Note: the PDK is modified. The flow below ran on ASAP7 with modified .lib files, in which the cells' delays, pin capacitances and power were randomly rescaled. The results are therefore not those of the original ASAP7. The other PDK files (.lef, .gds, wire RC) are unchanged.

`config.mk`:
```
export PLATFORM = asap7
export DESIGN_NAME = benes_cfg_sequencer
export DESIGN_NICKNAME = d
export VERILOG_FILES = /design/src/rtl/benes_cfg_sequencer_pkg.sv /design/src/rtl/benes_cfg_sequencer_ram.sv /design/src/rtl/benes_cfg_sequencer.sv
export SDC_FILE = /design/constraint.sdc
export NUM_CORES = 2
export LEC_CHECK = 0
export ABC_CLOCK_PERIOD_IN_PS = 620
export BUFFER_PORTS_ARGS = -buffer_cell BUFx4_ASAP7_75t_R
export CAP_MARGIN = 30
export CORE_MARGIN = 1.5
export CORE_UTILIZATION = 45
export CORNER = TC
export CTS_BUF_LIST = BUFx4_ASAP7_75t_R BUFx8_ASAP7_75t_R
export DETAILED_ROUTE_END_ITERATION = 12
export SETUP_SLACK_MARGIN = 2.0
export SKIP_LAST_GASP = 1
export SLEW_MARGIN = 0
export SYNTH_ARGS = -nofsm -noshare
export SYNTH_HDL_FRONTEND = slang
export SYNTH_SLANG_ARGS = --single-unit
export TC_NLDM_LIB_FILES = /design/modified/asap7sc7p5t_AO_RVT_TT_nldm_211120.lib /design/modified/asap7sc7p5t_INVBUF_RVT_TT_nldm_220122.lib /design/modified/asap7sc7p5t_OA_RVT_TT_nldm_211120.lib /design/modified/asap7sc7p5t_SIMPLE_RVT_TT_nldm_211120.lib /design/modified/asap7sc7p5t_SEQ_RVT_TT_nldm_220123.lib
```
`constraint.sdc`:
```
# times in ps, capacitances in fF
create_clock -name clk -period 620 [get_ports clk]
set_input_delay 93 -clock clk [delete_from_list [all_inputs] [get_ports clk]]
set_output_delay 93 -clock clk [all_outputs]
set_load 5 [all_outputs]
```
`src/rtl/benes_cfg_sequencer_pkg.sv`:
```
// Shared parameters and types for the Benes switch-configuration path.
// Latency: n/a (types only).
// Backpressure: n/a (types only).
package benes_cfg_sequencer_pkg;

   localparam int SIZE       = 32;
   localparam int SWITCH_NUM = SIZE / 2;
   localparam int STAGE_NUM  = 2 * $clog2(SIZE) - 1;
   localparam int CFG_DEPTH  = 16;
   localparam int AW         = $clog2(CFG_DEPTH);
   localparam int SW         = $clog2(STAGE_NUM);

   // One stage word: bit i set = switch i crossed, clear = bar.
   typedef logic [SWITCH_NUM-1:0] benes_word_t;

   // Full network setting, stage 0 first; same type as the interconnect's switch_set ports.
   typedef benes_word_t [0:STAGE_NUM-1] benes_cfg_t;

   typedef enum logic [1:0] {
      ST_IDLE  = 2'd0,
      ST_RUN   = 2'd1,
      ST_FLUSH = 2'd2
   } seq_state_t;

   // Pattern pointer step; CFG_DEPTH is a power of two so the AW-bit add wraps to entry 0.
   function automatic logic [AW-1:0] ptr_inc(input logic [AW-1:0] p);
      return p + 1'b1;
   endfunction

endpackage

```
`src/rtl/benes_cfg_sequencer_ram.sv`:
```
// Pattern storage: CFG_DEPTH entries x STAGE_NUM stage words, per-stage write, full-entry read.
// Latency: read data registered, visible the cycle after rd_en; read-first on same-entry collisions.
// Backpressure: none; read register holds its value whenever rd_en is low.
module benes_cfg_sequencer_ram
   import benes_cfg_sequencer_pkg::*;
(
   input  logic             clk,
   input  logic             rst_n,
   input  logic             wr_en,
   input  logic [AW-1:0]    wr_idx,
   input  logic [SW-1:0]    wr_stage,
   input  benes_word_t      wr_data,
   input  logic             rd_en,
   input  logic [AW-1:0]    rd_idx,
   output benes_cfg_t       rd_data
);

   localparam logic [SW-1:0] STAGE_LAST = SW'(STAGE_NUM - 1);

   benes_cfg_t mem [CFG_DEPTH];
   benes_cfg_t rd_data_d;
   benes_cfg_t rd_data_q;

   // Storage array: no reset, stage indices past the last stage are dropped.
   always_ff @(posedge clk) begin
      if (wr_en && (wr_stage <= STAGE_LAST)) begin
         mem[wr_idx][wr_stage] <= wr_data;
      end
   end

   // Read register only loads on a read, so the network sees a stable setting otherwise.
   always_comb begin
      rd_data_d = rd_data_q;
      if (rd_en) begin
         rd_data_d = mem[rd_idx];
      end
   end

   // Read register resets to all-bar; nonblocking update gives read-first on collisions.
   always_ff @(posedge clk or negedge rst_n) begin
      if (!rst_n) begin
         rd_data_q <= '0;
      end else begin
         rd_data_q <= rd_data_d;
      end
   end

   assign rd_data = rd_data_q;

endmodule

```
`src/rtl/benes_cfg_sequencer.sv`:
```
// Replays a contiguous, wrapping run of stored Benes settings onto switch_set, one per advance.
// Latency: accept->RUN 1 cycle; read issued in RUN with i_advance appears on outputs next cycle.
// Backpressure: i_advance stalls the run (outputs hold); o_cmd_ready only high in IDLE.
module benes_cfg_sequencer
   import benes_cfg_sequencer_pkg::*;
(
   input  logic             clk,
   input  logic             rst_n,
   input  logic             i_cfg_wr_en,
   input  logic [AW-1:0]    i_cfg_wr_idx,
   input  logic [SW-1:0]    i_cfg_wr_stage,
   input  benes_word_t      i_cfg_wr_data,
   input  logic             i_cmd_valid,
   output logic             o_cmd_ready,
   input  logic [AW-1:0]    i_cmd_base,
   input  logic [AW:0]      i_cmd_len,
   input  logic             i_advance,
   input  logic             i_abort,
   output benes_cfg_t       o_switch_set,
   output logic             o_cfg_valid,
   output logic [AW-1:0]    o_cfg_idx,
   output logic             o_done,
   output logic             o_busy
);

   seq_state_t       state_d,     state_q;
   logic [AW-1:0]    rd_ptr_d,    rd_ptr_q;
   logic [AW:0]      remain_d,    remain_q;
   logic             cfg_valid_d, cfg_valid_q;
   logic [AW-1:0]    cfg_idx_d,   cfg_idx_q;
   logic             done_d,      done_q;
   logic             busy_d,      busy_q;
   logic             cmd_ready_d, cmd_ready_q;

   logic             rd_en;
   logic             accept;

   assign rd_en  = (state_q == ST_RUN) && i_advance;
   assign accept = i_cmd_valid && cmd_ready_q;

   // The RAM read register doubles as the pattern register, giving the one-cycle read-to-output path.
   benes_cfg_sequencer_ram u_ram (
      .clk      (clk),
      .rst_n    (rst_n),
      .wr_en    (i_cfg_wr_en),
      .wr_idx   (i_cfg_wr_idx),
      .wr_stage (i_cfg_wr_stage),
      .wr_data  (i_cfg_wr_data),
      .rd_en    (rd_en),
      .rd_idx   (rd_ptr_q),
      .rd_data  (o_switch_set)
   );

   // Next-state: command latch, read pointer walk, run termination and abort.
   always_comb begin
      state_d     = state_q;
      rd_ptr_d    = rd_ptr_q;
      remain_d    = remain_q;
      cfg_valid_d = rd_en;
      cfg_idx_d   = rd_en ? rd_ptr_q : cfg_idx_q;
      done_d      = 1'b0;
      case (state_q)
         ST_IDLE: begin
            if (accept) begin
               rd_ptr_d = i_cmd_base;
               remain_d = i_cmd_len;
               if (i_cmd_len == '0) begin
                  // Empty run: go straight to the completion cycle without touching storage.
                  state_d = ST_FLUSH;
                  done_d  = 1'b1;
               end else begin
                  state_d = ST_RUN;
               end
            end
         end
         ST_RUN: begin
            if (rd_en) begin
               rd_ptr_d = ptr_inc(rd_ptr_q);
               remain_d = remain_q - 1'b1;
               if (remain_q == (AW+1)'(1)) begin
                  state_d = ST_FLUSH;
                  done_d  = 1'b1;
               end
            end
            // Abort wins over completion; a read issued this cycle is still delivered.
            if (i_abort) begin
               state_d = ST_IDLE;
               done_d  = 1'b0;
            end
         end
         ST_FLUSH: begin
            state_d = ST_IDLE;
         end
         default: begin
            state_d = ST_IDLE;
         end
      endcase
      busy_d      = (state_d != ST_IDLE);
      cmd_ready_d = (state_d == ST_IDLE);
   end

   // Sequencer state and registered status outputs.
   always_ff @(posedge clk or negedge rst_n) begin
      if (!rst_n) begin
         state_q     <= ST_IDLE;
         rd_ptr_q    <= '0;
         remain_q    <= '0;
         cfg_valid_q <= 1'b0;
         cfg_idx_q   <= '0;
         done_q      <= 1'b0;
         busy_q      <= 1'b0;
         cmd_ready_q <= 1'b1;
      end else begin
         state_q     <= state_d;
         rd_ptr_q    <= rd_ptr_d;
         remain_q    <= remain_d;
         cfg_valid_q <= cfg_valid_d;
         cfg_idx_q   <= cfg_idx_d;
         done_q      <= done_d;
         busy_q      <= busy_d;
         cmd_ready_q <= cmd_ready_d;
      end
   end

   assign o_cfg_valid = cfg_valid_q;
   assign o_cfg_idx   = cfg_idx_q;
   assign o_done      = done_q;
   assign o_busy      = busy_q;
   assign o_cmd_ready = cmd_ready_q;

endmodule

```
`asap7_excerpts/config.mk`:
```
# Some lines of asap7/config.mk
# A value set with ?= is a default, which the design's own settings replace.
export DONT_USE_CELLS          = *x1p*_ASAP7* *xp*_ASAP7*
export DONT_USE_CELLS          += SDF* ICG*
export MIN_ROUTING_LAYER       ?= M2
export MIN_CLK_ROUTING_LAYER   ?= M4
export MAX_ROUTING_LAYER       ?= M7
```
`asap7_excerpts/tech.lef`:
```
# Some lines of asap7/lef/asap7_tech_1x_201209.lef
LAYER M1
  TYPE ROUTING ;
  DIRECTION VERTICAL ;
  PITCH 0.036 ;
  WIDTH 0.018 ;
END M1
LAYER M2
  TYPE ROUTING ;
  DIRECTION HORIZONTAL ;
  WIDTH 0.018 ;
  PITCH 0.045 0.036 ;
END M2
LAYER M3
  TYPE ROUTING ;
  DIRECTION VERTICAL ;
  PITCH 0.036 ;
  WIDTH 0.018 ;
END M3
LAYER M4
  TYPE ROUTING ;
  DIRECTION HORIZONTAL ;
  PITCH 0.048 ;
  WIDTH 0.024 ;
END M4
LAYER M5
  TYPE ROUTING ;
  DIRECTION VERTICAL ;
  PITCH 0.048 ;
  WIDTH 0.024 ;
END M5
LAYER M6
  TYPE ROUTING ;
  DIRECTION HORIZONTAL ;
  PITCH 0.064 ;
  WIDTH 0.032 ;
END M6
LAYER M7
  TYPE ROUTING ;
  DIRECTION VERTICAL ;
  PITCH 0.064 ;
  WIDTH 0.032 ;
  TYPE ROUTING ;
  DIRECTION VERTICAL ;
END M7
# Some lines of asap7/lef/asap7sc7p5t_28_R_1x_220121a.lef
SITE asap7sc7p5t
  CLASS CORE ;
  SIZE 0.054 BY 0.270 ;
END asap7sc7p5t
```
`asap7_excerpts/setRC.tcl`:
```
# Some lines of asap7/setRC.tcl
# Resistance in kohm and capacitance in fF, per um of wire. Final timing uses extracted values instead.
set_layer_rc -layer M2 -resistance 4.62311E-02 -capacitance 1.84542E-01
set_layer_rc -layer M3 -resistance 3.63251E-02 -capacitance 1.53955E-01
set_layer_rc -layer M4 -resistance 2.03083E-02 -capacitance 1.89434E-01
set_layer_rc -layer M5 -resistance 1.93005E-02 -capacitance 1.71593E-01
set_layer_rc -layer M6 -resistance 1.18619E-02 -capacitance 1.76146E-01
set_layer_rc -layer M7 -resistance 1.25311E-02 -capacitance 1.47030E-01
set_wire_rc -signal -resistance 3.23151E-02 -capacitance 1.73323E-01
set_wire_rc -clock -resistance 5.13971E-02 -capacitance 1.44549E-01
```
`asap7_excerpts/modified/cells.lib`:
```
/* modified .lib: these are not the original PDK's values */
/* An excerpt, not the whole library; the values are the modified ones that the flow read. It holds,
   for a selection of cell families, the type with the most total area after synthesis. It also
   covers part of the worst setup path after layout. Delay tables are given for some arcs of that
   path, cut to the rows and columns near its slews and loads. Of an arc's conditions, only those
   that set its delay on the path are kept. The other tables are samples, cut to their first index
   points. Units and nominal conditions, the same in each file, are given once. Other cells,
   attributes and tables are omitted. */
/* /design/modified/asap7sc7p5t_AO_RVT_TT_nldm_211120.lib (modified) */
library (asap7sc7p5t_AO_RVT_TT_nldm_211120) {
  delay_model : table_lookup;
  capacitive_load_unit (1,ff);
  leakage_power_unit : "1pW";
  time_unit : "1ps";
  voltage_unit : "1V";
  nom_voltage : 0.7;
  lu_table_template (delay_template_7x7_x1) {
    variable_1 : input_net_transition;
    variable_2 : total_output_net_capacitance;
  }
  power_lut_template (power_template_7x7_x1) {
    variable_1 : input_transition_time;
    variable_2 : total_output_net_capacitance;
  }
  cell (AO21x1_ASAP7_75t_R) {
    area : 0.08748;
    leakage_power () {
      value : 271.786;
    }
    pin (Y) {
      direction : output;
      function : "(A1 * A2) + (B)";
      internal_power () {
        related_pin : "B";
        when : "(!A1 * !A2)";
        rise_power (power_template_7x7_x1) {
          index_1 ("5, 10");
          index_2 ("0.72, 1.44");
          values ( \
            "0.0606432, 0.0630756", \
            "0.0581472, 0.0604422" \
          );
        }
      }
    }
    pin (A1) {
      direction : input;
      capacitance : 0.594947;
      rise_capacitance : 0.594947;
      fall_capacitance : 0.585803;
    }
    pin (A2) {
      direction : input;
      capacitance : 0.609921;
      rise_capacitance : 0.609921;
      fall_capacitance : 0.609483;
    }
    pin (B) {
      direction : input;
      capacitance : 0.610689;
      rise_capacitance : 0.604026;
      fall_capacitance : 0.610689;
    }
  }
  cell (AO221x1_ASAP7_75t_R) {
    area : 0.1458;
    pin (Y) {
      direction : output;
      function : "(A1 * A2) + (B1 * B2) + (C)";
      timing () {
        related_pin : "C";
        timing_sense : positive_unate;
        timing_type : combinational;
        when : "(A1 * !A2 * B1 * !B2)";
        cell_fall (delay_template_7x7_x1) {
          index_1 ("5, 10, 20, 40");
          index_2 ("0.72, 1.44");
          values ( \
            "39.3098, 44.1111", \
            "40.9697, 45.7921", \
            "44.2623, 49.1068", \
            "50.6129, 55.4526" \
          );
        }
      }
    }
    pin (A1) {
      direction : input;
      capacitance : 0.504944;
      rise_capacitance : 0.497465;
      fall_capacitance : 0.504944;
    }
    pin (A2) {
      direction : input;
      capacitance : 0.468238;
      rise_capacitance : 0.465869;
      fall_capacitance : 0.468238;
    }
    pin (B1) {
      direction : input;
      capacitance : 0.554085;
      rise_capacitance : 0.55388;
      fall_capacitance : 0.554085;
    }
    pin (B2) {
      direction : input;
      capacitance : 0.518901;
      rise_capacitance : 0.518901;
      fall_capacitance : 0.512963;
    }
    pin (C) {
      direction : input;
      capacitance : 0.515374;
      rise_capacitance : 0.50852;
      fall_capacitance : 0.515374;
    }
  }
}
/* /design/modified/asap7sc7p5t_INVBUF_RVT_TT_nldm_220122.lib (modified) */
library (asap7sc7p5t_INVBUF_RVT_TT_nldm_211120) {
  lu_table_template (delay_template_7x7_x1) {
    variable_1 : input_net_transition;
    variable_2 : total_output_net_capacitance;
  }
  cell (BUFx2_ASAP7_75t_R) {
    area : 0.0729;
    leakage_power () {
      value : 199.182;
    }
    pin (Y) {
      direction : output;
      function : "A";
    }
    pin (A) {
      direction : input;
      capacitance : 0.518251;
      rise_capacitance : 0.518251;
      fall_capacitance : 0.518203;
    }
  }
  cell (BUFx6f_ASAP7_75t_R) {
    area : 0.1458;
    pin (Y) {
      direction : output;
      function : "A";
      timing () {
        related_pin : "A";
        timing_sense : positive_unate;
        timing_type : combinational;
        cell_rise (delay_template_7x7_x1) {
          index_1 ("40, 80");
          index_2 ("11.52, 23.04, 46.08");
          values ( \
            "41.866, 52.4783, 73.0617", \
            "51.16, 61.7861, 82.4192" \
          );
        }
      }
    }
    pin (A) {
      direction : input;
      capacitance : 1.16678;
      rise_capacitance : 1.16564;
      fall_capacitance : 1.16678;
    }
  }
  cell (INVx1_ASAP7_75t_R) {
    area : 0.04374;
    leakage_power () {
      value : 74.6918;
    }
    pin (Y) {
      direction : output;
      function : "!A";
    }
    pin (A) {
      direction : input;
      capacitance : 0.619928;
      rise_capacitance : 0.619928;
      fall_capacitance : 0.619647;
    }
  }
  cell (INVx8_ASAP7_75t_R) {
    area : 0.1458;
    pin (Y) {
      direction : output;
      function : "!A";
      timing () {
        related_pin : "A";
        timing_sense : negative_unate;
        timing_type : combinational;
        cell_fall (delay_template_7x7_x1) {
          index_1 ("40, 80");
          index_2 ("11.52, 23.04, 46.08");
          values ( \
            "24.0263, 33.5974, 47.92", \
            "31.8152, 45.0106, 64.3779" \
          );
        }
      }
    }
    pin (A) {
      direction : input;
      capacitance : 4.61057;
      rise_capacitance : 4.61057;
      fall_capacitance : 4.60787;
    }
  }
}
/* /design/modified/asap7sc7p5t_OA_RVT_TT_nldm_211120.lib (modified) */
library (asap7sc7p5t_OA_RVT_TT_nldm_211120) {
  lu_table_template (delay_template_7x7_x1) {
    variable_1 : input_net_transition;
    variable_2 : total_output_net_capacitance;
  }
  cell (OA211x2_ASAP7_75t_R) {
    area : 0.11664;
    leakage_power () {
      value : 369.179;
    }
    pin (Y) {
      direction : output;
      function : "(A1 * B * C) + (A2 * B * C)";
      timing () {
        related_pin : "C";
        timing_sense : positive_unate;
        timing_type : combinational;
        when : "(A1 * A2 * B)";
        cell_fall (delay_template_7x7_x1) {
          index_1 ("160, 320");
          index_2 ("1.44, 2.88");
          values ( \
            "136.668, 143.931", \
            "187.104, 195.745" \
          );
        }
      }
    }
    pin (A1) {
      direction : input;
      capacitance : 0.449045;
      rise_capacitance : 0.444473;
      fall_capacitance : 0.449045;
    }
    pin (A2) {
      direction : input;
      capacitance : 0.475555;
      rise_capacitance : 0.475319;
      fall_capacitance : 0.475555;
    }
    pin (B) {
      direction : input;
      capacitance : 0.362307;
      rise_capacitance : 0.362307;
      fall_capacitance : 0.356545;
    }
    pin (C) {
      direction : input;
      capacitance : 0.372098;
      rise_capacitance : 0.372098;
      fall_capacitance : 0.364188;
    }
  }
}
/* /design/modified/asap7sc7p5t_SIMPLE_RVT_TT_nldm_211120.lib (modified) */
library (asap7sc7p5t_SIMPLE_RVT_TT_nldm_211120) {
  lu_table_template (delay_template_7x7_x1) {
    variable_1 : input_net_transition;
    variable_2 : total_output_net_capacitance;
  }
  power_lut_template (power_template_7x7_x1) {
    variable_1 : input_transition_time;
    variable_2 : total_output_net_capacitance;
  }
  cell (AND2x2_ASAP7_75t_R) {
    area : 0.08748;
    leakage_power () {
      value : 319.044;
    }
    pin (Y) {
      direction : output;
      function : "(A * B)";
    }
    pin (A) {
      direction : input;
      capacitance : 0.463993;
      rise_capacitance : 0.463993;
      fall_capacitance : 0.451299;
    }
    pin (B) {
      direction : input;
      capacitance : 0.505269;
      rise_capacitance : 0.504984;
      fall_capacitance : 0.505269;
    }
  }
  cell (AND3x1_ASAP7_75t_R) {
    area : 0.08748;
    pin (Y) {
      direction : output;
      function : "(A * B * C)";
      timing () {
        related_pin : "B";
        timing_sense : positive_unate;
        timing_type : combinational;
        cell_fall (delay_template_7x7_x1) {
          index_1 ("20, 40");
          index_2 ("0.72, 1.44");
          values ( \
            "31.6133, 35.9016", \
            "39.7867, 44.2326" \
          );
        }
      }
    }
    pin (A) {
      direction : input;
      capacitance : 0.566165;
      rise_capacitance : 0.565538;
      fall_capacitance : 0.566165;
    }
    pin (B) {
      direction : input;
      capacitance : 0.530894;
      rise_capacitance : 0.530894;
      fall_capacitance : 0.519457;
    }
    pin (C) {
      direction : input;
      capacitance : 0.530198;
      rise_capacitance : 0.530198;
      fall_capacitance : 0.517706;
    }
  }
  cell (NAND2x1_ASAP7_75t_R) {
    area : 0.08748;
    leakage_power () {
      value : 130.467;
    }
    pin (Y) {
      direction : output;
      function : "(!A) + (!B)";
      timing () {
        related_pin : "A";
        timing_sense : negative_unate;
        timing_type : combinational;
        cell_rise (delay_template_7x7_x1) {
          index_1 ("5, 10, 20");
          index_2 ("0.72, 1.44, 2.88");
          values ( \
            "10.1696, 13.0745, 18.7403", \
            "11.8506, 14.8509, 20.4979", \
            "15.4357, 18.3794, 24.0963" \
          );
        }
      }
    }
    pin (A) {
      direction : input;
      capacitance : 1.03969;
      rise_capacitance : 1.03969;
      fall_capacitance : 1.00167;
    }
    pin (B) {
      direction : input;
      capacitance : 1.03985;
      rise_capacitance : 1.03829;
      fall_capacitance : 1.03985;
    }
  }
  cell (NOR2x1_ASAP7_75t_R) {
    area : 0.08748;
    leakage_power () {
      value : 183.821;
    }
    pin (Y) {
      direction : output;
      function : "(!A * !B)";
      timing () {
        related_pin : "A";
        timing_sense : negative_unate;
        timing_type : combinational;
        cell_rise (delay_template_7x7_x1) {
          index_1 ("5, 10, 20");
          index_2 ("0.72, 1.44, 2.88");
          values ( \
            "12.7247, 16.5714, 24.1493", \
            "14.7862, 18.6633, 26.2806", \
            "18.0593, 22.3734, 30.0317" \
          );
        }
      }
      internal_power () {
        related_pin : "B";
        rise_power (power_template_7x7_x1) {
          index_1 ("5, 10");
          index_2 ("0.72, 1.44, 2.88");
          values ( \
            "0.125445, 0.127903, 0.12967", \
            "0.121468, 0.12525, 0.1263" \
          );
        }
      }
    }
    pin (A) {
      direction : input;
      capacitance : 0.911238;
      rise_capacitance : 0.877006;
      fall_capacitance : 0.911238;
    }
    pin (B) {
      direction : input;
      capacitance : 0.925634;
      rise_capacitance : 0.925634;
      fall_capacitance : 0.923386;
    }
  }
  cell (OR3x1_ASAP7_75t_R) {
    area : 0.08748;
    leakage_power () {
      value : 150.155;
    }
    pin (Y) {
      direction : output;
      function : "(A) + (B) + (C)";
      timing () {
        related_pin : "C";
        timing_sense : positive_unate;
        timing_type : combinational;
        cell_fall (delay_template_7x7_x1) {
          index_1 ("10, 20, 40");
          index_2 ("0.72, 1.44, 2.88, 5.76");
          values ( \
            "38.3777, 43.1255, 50.9797, 64.5262", \
            "41.1345, 45.8757, 53.6975, 67.2882", \
            "46.0025, 50.7904, 58.6663, 72.2188" \
          );
        }
      }
    }
    pin (A) {
      direction : input;
      capacitance : 0.798537;
      rise_capacitance : 0.798537;
      fall_capacitance : 0.795706;
    }
    pin (B) {
      direction : input;
      capacitance : 0.746634;
      rise_capacitance : 0.731353;
      fall_capacitance : 0.746634;
    }
    pin (C) {
      direction : input;
      capacitance : 0.74702;
      rise_capacitance : 0.730314;
      fall_capacitance : 0.74702;
    }
  }
  cell (TIEHIx1_ASAP7_75t_R) {
    area : 0.04374;
    leakage_power () {
      value : 1.72736;
    }
    pin (H) {
      direction : output;
      function : "1";
    }
  }
}
/* /design/modified/asap7sc7p5t_SEQ_RVT_TT_nldm_220123.lib (modified) */
library (asap7sc7p5t_SEQ_RVT_TT_nldm_220123) {
  lu_table_template (delay_template_7x7) {
    variable_1 : input_net_transition;
    variable_2 : total_output_net_capacitance;
  }
  power_lut_template (passive_power_template_7x1) {
    variable_1 : input_transition_time;
  }
  cell (DFFASRHQNx1_ASAP7_75t_R) {
    area : 0.37908;
    pin (QN) {
      direction : output;
      function : "IQN";
      timing () {
        related_pin : "CLK";
        timing_sense : non_unate;
        timing_type : rising_edge;
        cell_rise (delay_template_7x7) {
          index_1 ("20, 40");
          index_2 ("1.44, 2.88");
          values ( \
            "89.274, 101.636", \
            "97.3407, 109.719" \
          );
        }
      }
    }
    pin (CLK) {
      direction : input;
      capacitance : 0.509189;
      rise_capacitance : 0.509189;
      fall_capacitance : 0.507206;
    }
    pin (D) {
      direction : input;
      capacitance : 0.617847;
      rise_capacitance : 0.617847;
      fall_capacitance : 0.614631;
    }
    pin (RESETN) {
      direction : input;
      capacitance : 0.813769;
      rise_capacitance : 0.813769;
      fall_capacitance : 0.811056;
    }
    pin (SETN) {
      direction : input;
      capacitance : 1.1874;
      rise_capacitance : 1.18496;
      fall_capacitance : 1.1874;
    }
    ff (IQN,IQNN) {
      clear : "!SETN";
      clocked_on : "CLK";
      next_state : "!D";
      preset : "!RESETN";
    }
  }
  cell (DFFHQNx1_ASAP7_75t_R) {
    area : 0.2916;
    leakage_power () {
      value : 397.445;
    }
    pin (QN) {
      direction : output;
      function : "IQN";
    }
    pin (CLK) {
      direction : input;
      capacitance : 0.52221;
      rise_capacitance : 0.521914;
      fall_capacitance : 0.52221;
      internal_power () {
        when : "(!D * !QN)";
        fall_power (passive_power_template_7x1) {
          index_1 ("5, 10");
          values ( \
            "0.355779, 0.353651" \
          );
        }
      }
    }
    pin (D) {
      direction : input;
      capacitance : 0.614704;
      rise_capacitance : 0.614704;
      fall_capacitance : 0.611277;
    }
    ff (IQN,IQNN) {
      clocked_on : "CLK";
      next_state : "!D";
    }
  }
}
```
The following results are with the modified .lib, not the original.
# After elaboration in Yosys (flattened, before gate mapping)

Memories as Yosys holds them, arrays and structs flattened. A register that Yosys moved wholly into a read port is not among the register bits.
Cells that the tools add are included.
W data, S select, Z words.

Bits in writable memories: 2304
Memories: 1
Output and inout port bits: 152
Bits in registers: 19
Input port bits: 39
Bits in latches: 0
ROM bits: 0

Muxes and demuxes: 22
Bitwise gates (word level): 1
Eq/ne operators: 4
$lt $le $gt $ge: 3
$add $sub $neg: 2
Shifts and indexed selects: 0
Reductions and logical operators: 11
$mul: 0
Divide/modulo/power cells: 0

Memory list:

| name      | words | width | read ports | clocked after Yosys merged registers in | wr ports | line                          | source |
|---|---|---|---|---|---|---|---|
| u_ram.mem | 16    | 144   | 1          | 1                                       | 1        | benes_cfg_sequencer_ram.sv:20 | `benes_cfg_t mem [CFG_DEPTH];` |

Operators by type and width:

| operator              | number |
|---|---|
| $mux W144             | 1 |
| $demux W16 S4         | 1 |
| $mux W16              | 1 |
| $mux W2               | 5 |
| $mux W5               | 2 |
| $pmux W5 S2           | 1 |
| $mux W4               | 2 |
| $pmux W4 S2           | 1 |
| $mux W1               | 6 |
| $eq A5 B1 Y1 const B  | 1 |
| $ge A5 B5 Y1 const B  | 1 |
| $logic_not A5 Y1      | 1 |
| $lt A5 B1 Y1 const B  | 1 |
| $not A4 Y5            | 1 |
| $sub A5 B1 Y5 const B | 1 |
| $add A4 B1 Y4 const B | 1 |
| $le A4 B4 Y1 const B  | 1 |
| $logic_and A1 B1 Y1   | 4 |
| $logic_not A2 Y1      | 2 |
| $ne A2 B2 Y1 const B  | 2 |
| $pmux W2 S2           | 1 |
| $reduce_bool A2 Y1    | 2 |
| $reduce_and A3 Y1     | 1 |
| $eq A2 B1 Y1 const B  | 1 |
| other kinds (2)       | 2 |

# Longest topological paths before layout

Word-level depth: 6
Gate-level depth with buffers: 9
Mapped depth without buffers: 6

# Cells and area by module

From an unflattened synthesis, not the netlist that was laid out.

Cell total of the unflattened synthesis: 12477
Area, all modules: 1629.942 µm²

Modules (own cells, without submodules):

| module                  | times used | seq. area each (µm²) | area each (µm²) | cells an instance |
|---|---|---|---|---|
| benes_cfg_sequencer_ram | 1          | 726.434              | 1614.414        | 12371 |
| benes_cfg_sequencer     | 1          | 6.823                | 15.528          | 106 |

# Worst setup path before layout

Ideal clock, no wire load.

Path kind: reg2reg
Start: reg o_done (netlist name)
End: reg u_ram.rd_data_q, in the netlist u_ram.rd_data[31] (read register of u_ram.mem)
Period minus slack after synthesis: 446.7 ps
Required time: 580.1 ps
Setup slack: 173.3 ps
Arrival: 406.8 ps
Cell stages (with the launch flop): 9
Cell sequence: DFFASRHQNx1 > INVx3 > OR3x2 > INVx2 > NAND2x1 > BUFx3 > BUFx4f > AOI221x1 > AO221x1

RTL lines:

| what             | line                          | source |
|---|---|---|
| end: declaration | benes_cfg_sequencer_ram.sv:22 | `benes_cfg_t rd_data_q;` |

# The excerpt's cells in the synthesized netlist

Cells by type:

| cell                          | number | area of all instances (µm²) |
|---|---|---|
| DFFHQNx1                      | 2304   | 671.846 |
| AO21x1                        | 2542   | 222.374 |
| NOR2x1                        | 1715   | 150.028 |
| NAND2x1                       | 898    | 78.557 |
| OA211x2                       | 610    | 71.150 |
| BUFx2                         | 853    | 62.184 |
| DFFASRHQNx1                   | 162    | 61.411 |
| AND2x2                        | 627    | 54.850 |
| OR3x1                         | 406    | 35.517 |
| INVx1                         | 782    | 34.205 |
| AND3x1                        | 212    | 18.546 |
| AO221x1                       | 121    | 17.642 |
| BUFx6f                        | 43     | 6.269 |
| TIEHIx1                       | 1      | 0.044 |
| types not in the excerpt (25) | 1327   | 150.772 |
| all cells                     | 12603  | 1635.395 |

# Worst setup path after layout, arc by arc

With extracted wires. A load is pins plus wire; the timer also models wire resistance, so a delay can differ from the table's value at that load.

Path kind: reg2reg
Launch clock arrival: 185.7 ps

Arc by arc:

| cell        | arc       | edge in and out | wire delay to the input (ps) | input transition (ps) | output load (fF) | arc delay (ps) |
|---|---|---|---|---|---|---|
| DFFASRHQNx1 | CLK to QN | rise to rise    | 0.0                          | 20.2                  | 2.08             | 94.7 |
| BUFx6f      | A to Y    | rise to rise    | 0.2                          | 47.1                  | 17.42            | 47.7 |
| INVx8       | A to Y    | rise to fall    | 2.5                          | 43.7                  | 39.85            | 36.0 |
| BUFx24      | A to Y    | fall to fall    | 3.1                          | 68.9                  | 111.75           | 73.7 |
| OA211x2     | C to Y    | fall to fall    | 58.3                         | 193.1                 | 0.81             | 143.8 |
| OR3x1       | C to Y    | fall to fall    | 0.1                          | 30.1                  | 1.58             | 49.0 |
| AND3x1      | B to Y    | fall to fall    | 0.3                          | 26.0                  | 0.60             | 33.3 |
| AO221x1     | C to Y    | fall to fall    | 0.0                          | 14.8                  | 0.66             | 42.1 |

Arrival: 770.6 ps
Required time: 794.7 ps
Setup slack: 24.2 ps

The following results are with the modified .lib, not the original.
==> reports/summary.txt <==
Final Critical Period: 596 ps
Final Non-Filler Cells: 13.5k
Max-slew violations: 0
Static leakage power: 2980 nW
TritonCTS Buffers: 321
Total negative slack for setup checks: 0 ps
CTS tree: built
Routed via count: 114k
H-tree depth: 5
Largest net degree at the start of global routing: 126
RD Place Congestion: 0.574
Required time at the endpoint of the critical path: 795 ps
Worst reg2reg startpoint: rd_ptr_q[1]
Filler cell count in the final layout: 17.4k
Total power draw: 0.0117 W
Horiz. Die Dim: 63.3 µm
Number of buffers inserted to repair setup after CTS: 0
Standard-cell row count: 222
DIE AREA: 4000 µm²
Number of cells after detailed placement: 12.8k
Synthesized area divided by synthesized cell count: 0.130 µm²
Max_cap viols: 0
Wire length of the first global-routing pass: 62700 µm
Total core area: 3610 µm²
Critical Path End Type: flop
Startpoint-to-endpoint class of the critical path: flop to flop
Arrival time of the worst setup path: 771 ps
GRT overflow: 0
DRC violation total after the first TritonRoute iteration: 2512
Buffers from clock root to sink, at most: 4
Unrepaired setup endpoints after global routing: false
Synthesis-to-layout area growth: 5.05%
Tightest Hold Check Type: input port to flop
Number of clock sinks: 2466
Master cell of the clock root buffer: BUFx8_ASAP7_75t_R
DRC violation count after routing: 0
Remaining antenna violation count: 0
Clock Latency Late Sink: 186 ps
Initial Utilization: 45.3%
Number of I/O port buffers: 190
Height of the die: 63.3 µm
Result of the run: complete, no violations
Upper clock frequency limit: 1680 MHz
Total wire length: 44200 µm
Wl on M2: 17000 µm
Length of the first detailed-routing pass in iterations: 4
Final Util: 47.6%
Routed length on M3: 21100 µm
Post-route fraction of the period consumed by the critical path: 96.1%
Count of unique library cells instantiated by Yosys: 39
Final-report setup violation count: 0
Critical path startpoint category: flop
Count of nets after finishing: 12.6k
Synthesis Warnings: 1
Clock transition at the registers of the reported paths: 21 ps
Count of mapped cells out of synthesis: 12.6k
Headroom to the max-slew limit: 12.1%
Depth of the worst register-to-register path: 7
M4 wire length: 5230 µm
Ratio of cells with drive above 1 in the final layout: 24.7%
Count of hold-fix buffers inserted at cts: 74
Part of the Yosys area used for sequential elements: 44.8%
Top fanout value on the critical path: 125
Reg2Reg Setup Slack: 24 ps
Final HPWL from detailed placement: 27800 µm
Total standard cell area after synthesis: 1640 µm²
Mean number of vias per cell: 8.49
Crit path to: u_ram.rd_data[25]
GRT Overall Usage: 12.7%
Number of top-level design ports: 191
Vias in the first global route: 98.2k
Number of inserted diodes: 0
PD cells: 6800 nW/µm²
Critical path launch point: rd_ptr_q[1]
WL per Instance: 3.28 µm
Worst IR Drop VDD: 4.35 mV
Synthesis-stage register bit count: 2466
Final Hold Viols: 0
Transition time at the pin with the least slew margin: 281 ps
Clock skew after layout: 12.4 ps
Worst flop-to-flop path endpoint: u_ram.rd_data[25]
==> logic make-up after synthesis <==
kind of cell / synth area share (%)
compound gates: 24.8
flops: 44.8
simple gates: 22.3
other cells: 0.00267
buf+inv: 8.06
==> area by class of cell <==
cell class                 count  area, µm²  area share, %
tie                          162       7.09          0.412
clock inverter                97       5.95          0.346
clock buffer                 473       72.5           4.22
multi-input combinational   8144        770           44.8
sequential                  2466        733           42.7
tap                          668       19.5           1.13
timing repair buffer         684       74.5           4.34
inverter                     791       34.9           2.03
==> critical path, stage by stage (launching register included) <==
cell	delay, ps
DFFASRHQNx1_ASAP7_75t_R	95
BUFx6f_ASAP7_75t_R	48
INVx8_ASAP7_75t_R	36
BUFx24_ASAP7_75t_R	74
OA211x2_ASAP7_75t_R	144
OR3x1_ASAP7_75t_R	49
AND3x1_ASAP7_75t_R	33
AO221x1_ASAP7_75t_R	42
==> cell usage after synthesis <==
cell type / count / area share (%)
OR4x1_ASAP7_75t_R: 6 / 0.037
BUFx2_ASAP7_75t_R: 853 / 3.8
AO22x1_ASAP7_75t_R: 26 / 0.21
AO32x1_ASAP7_75t_R: 62 / 0.44
BUFx4f_ASAP7_75t_R: 42 / 0.30
NOR2x2_ASAP7_75t_R: 56 / 0.50
AND2x4_ASAP7_75t_R: 49 / 0.44
BUFx3_ASAP7_75t_R: 258 / 1.4
AOI22x1_ASAP7_75t_R: 83 / 0.74
AND4x2_ASAP7_75t_R: 1 / 0.0071
AND2x2_ASAP7_75t_R: 627 / 3.4
AND5x1_ASAP7_75t_R: 3 / 0.021
INVx2_ASAP7_75t_R: 7 / 0.025
DFFHQNx1_ASAP7_75t_R: 2304 / 41
OA211x2_ASAP7_75t_R: 610 / 4.4
NOR2x1_ASAP7_75t_R: 1715 / 9.2
OR2x2_ASAP7_75t_R: 95 / 0.51
OR3x1_ASAP7_75t_R: 406 / 2.2
OR4x2_ASAP7_75t_R: 5 / 0.036
OAI21x1_ASAP7_75t_R: 68 / 0.48
TIEHIx1_ASAP7_75t_R: 1 / 0.0027
OAI22x1_ASAP7_75t_R: 16 / 0.14
OR3x2_ASAP7_75t_R: 2 / 0.012
AO221x1_ASAP7_75t_R: 121 / 1.1
AOI221x1_ASAP7_75t_R: 74 / 0.92
NAND2x1_ASAP7_75t_R: 898 / 4.8
BUFx5_ASAP7_75t_R: 1 / 0.0071
BUFx12f_ASAP7_75t_R: 4 / 0.064
BUFx6f_ASAP7_75t_R: 43 / 0.38
DFFASRHQNx1_ASAP7_75t_R: 162 / 3.8
OA22x2_ASAP7_75t_R: 5 / 0.045
INVx3_ASAP7_75t_R: 2 / 0.0089
INVx1_ASAP7_75t_R: 782 / 2.1
OA21x2_ASAP7_75t_R: 445 / 2.8
AOI21x1_ASAP7_75t_R: 2 / 0.014
AND4x1_ASAP7_75t_R: 10 / 0.062
OR5x1_ASAP7_75t_R: 5 / 0.036
AO21x1_ASAP7_75t_R: 2542 / 14
AND3x1_ASAP7_75t_R: 212 / 1.1
==> cells in the final DEF (no fill, tap or decap), types with 121 or more instances in the layout <==
master and n:
AO21x1_ASAP7_75t_R 2542, BUFx3_ASAP7_75t_R 238, BUFx6f_ASAP7_75t_R 174, INVx1_ASAP7_75t_R 780
NOR2x1_ASAP7_75t_R 1715, BUFx4_ASAP7_75t_R 314, BUFx8_ASAP7_75t_R 334, OA21x2_ASAP7_75t_R 445
OR3x1_ASAP7_75t_R 406, AND2x2_ASAP7_75t_R 627, TIEHIx1_ASAP7_75t_R 162, NAND2x1_ASAP7_75t_R 898
DFFASRHQNx1_ASAP7_75t_R 162, DFFHQNx1_ASAP7_75t_R 2304, OA211x2_ASAP7_75t_R 610, AND3x1_ASAP7_75t_R 212
AO221x1_ASAP7_75t_R 121
==> through the flow <==
stage / hold slack, ps / worst slack, ps / cell area, µm²
final: 27.8 / 24.2 / 1720
after global routing: 10.8 / 9.36 / 1720
after CTS: 0.477 / 60.3 / 1720
after detailed placement: 80.3 / 57.3 / 1630
after global placement: 78.7 / 55.6 / 1630
after floorplan: 54.3 / 173 / 1640
==> sequential cells by signal, indices dropped and copies added, names as in the netlist <==
| register | count |
|---|---|
| u_ram.mem | 2304 |
| u_ram.rd_data | 144 |
| remain_q | 5 |
| o_cfg_idx | 4 |
| rd_ptr_q | 4 |
| o_busy | 1 |
| o_cfg_valid | 1 |
| o_cmd_ready | 1 |
| o_done | 1 |
| state_q | 1 |
==> power breakdown <==
group          total [W]  switching, W  internal (W)
sequential       0.00369      0.000301       0.00339
clock            0.00311       0.00185       0.00126
combinational    0.00488       0.00320       0.00168
==> routing by layer <==
metal	global-route usage, %	vias up	part of all wire [%]
M7	0.0573	-	0.052
M6	0	4	0.0090
M5	1.80	8	2.1
M4	3.81	716	12
M3	25.6	7134	48
M2	30.5	64753	38
M1	-	41829	-
==> worst min path at each step <==
stage	cells after the start	slack, ps	endpoint	from
final	3	28	u_ram.mem[0][105]	i_cfg_wr_data[9]
after global routing	3	11	u_ram.mem[0][105]	i_cfg_wr_data[9]
after floorplan	0	54	o_cmd_ready	rst_n
after global placement	1	79	u_ram.mem[3][15]	u_ram.mem[3][15]
after detailed placement	1	80	u_ram.mem[3][15]	u_ram.mem[3][15]
after CTS	6	0.5	o_busy	i_abort
Note: power is estimated with default switching activity, not from simulation.
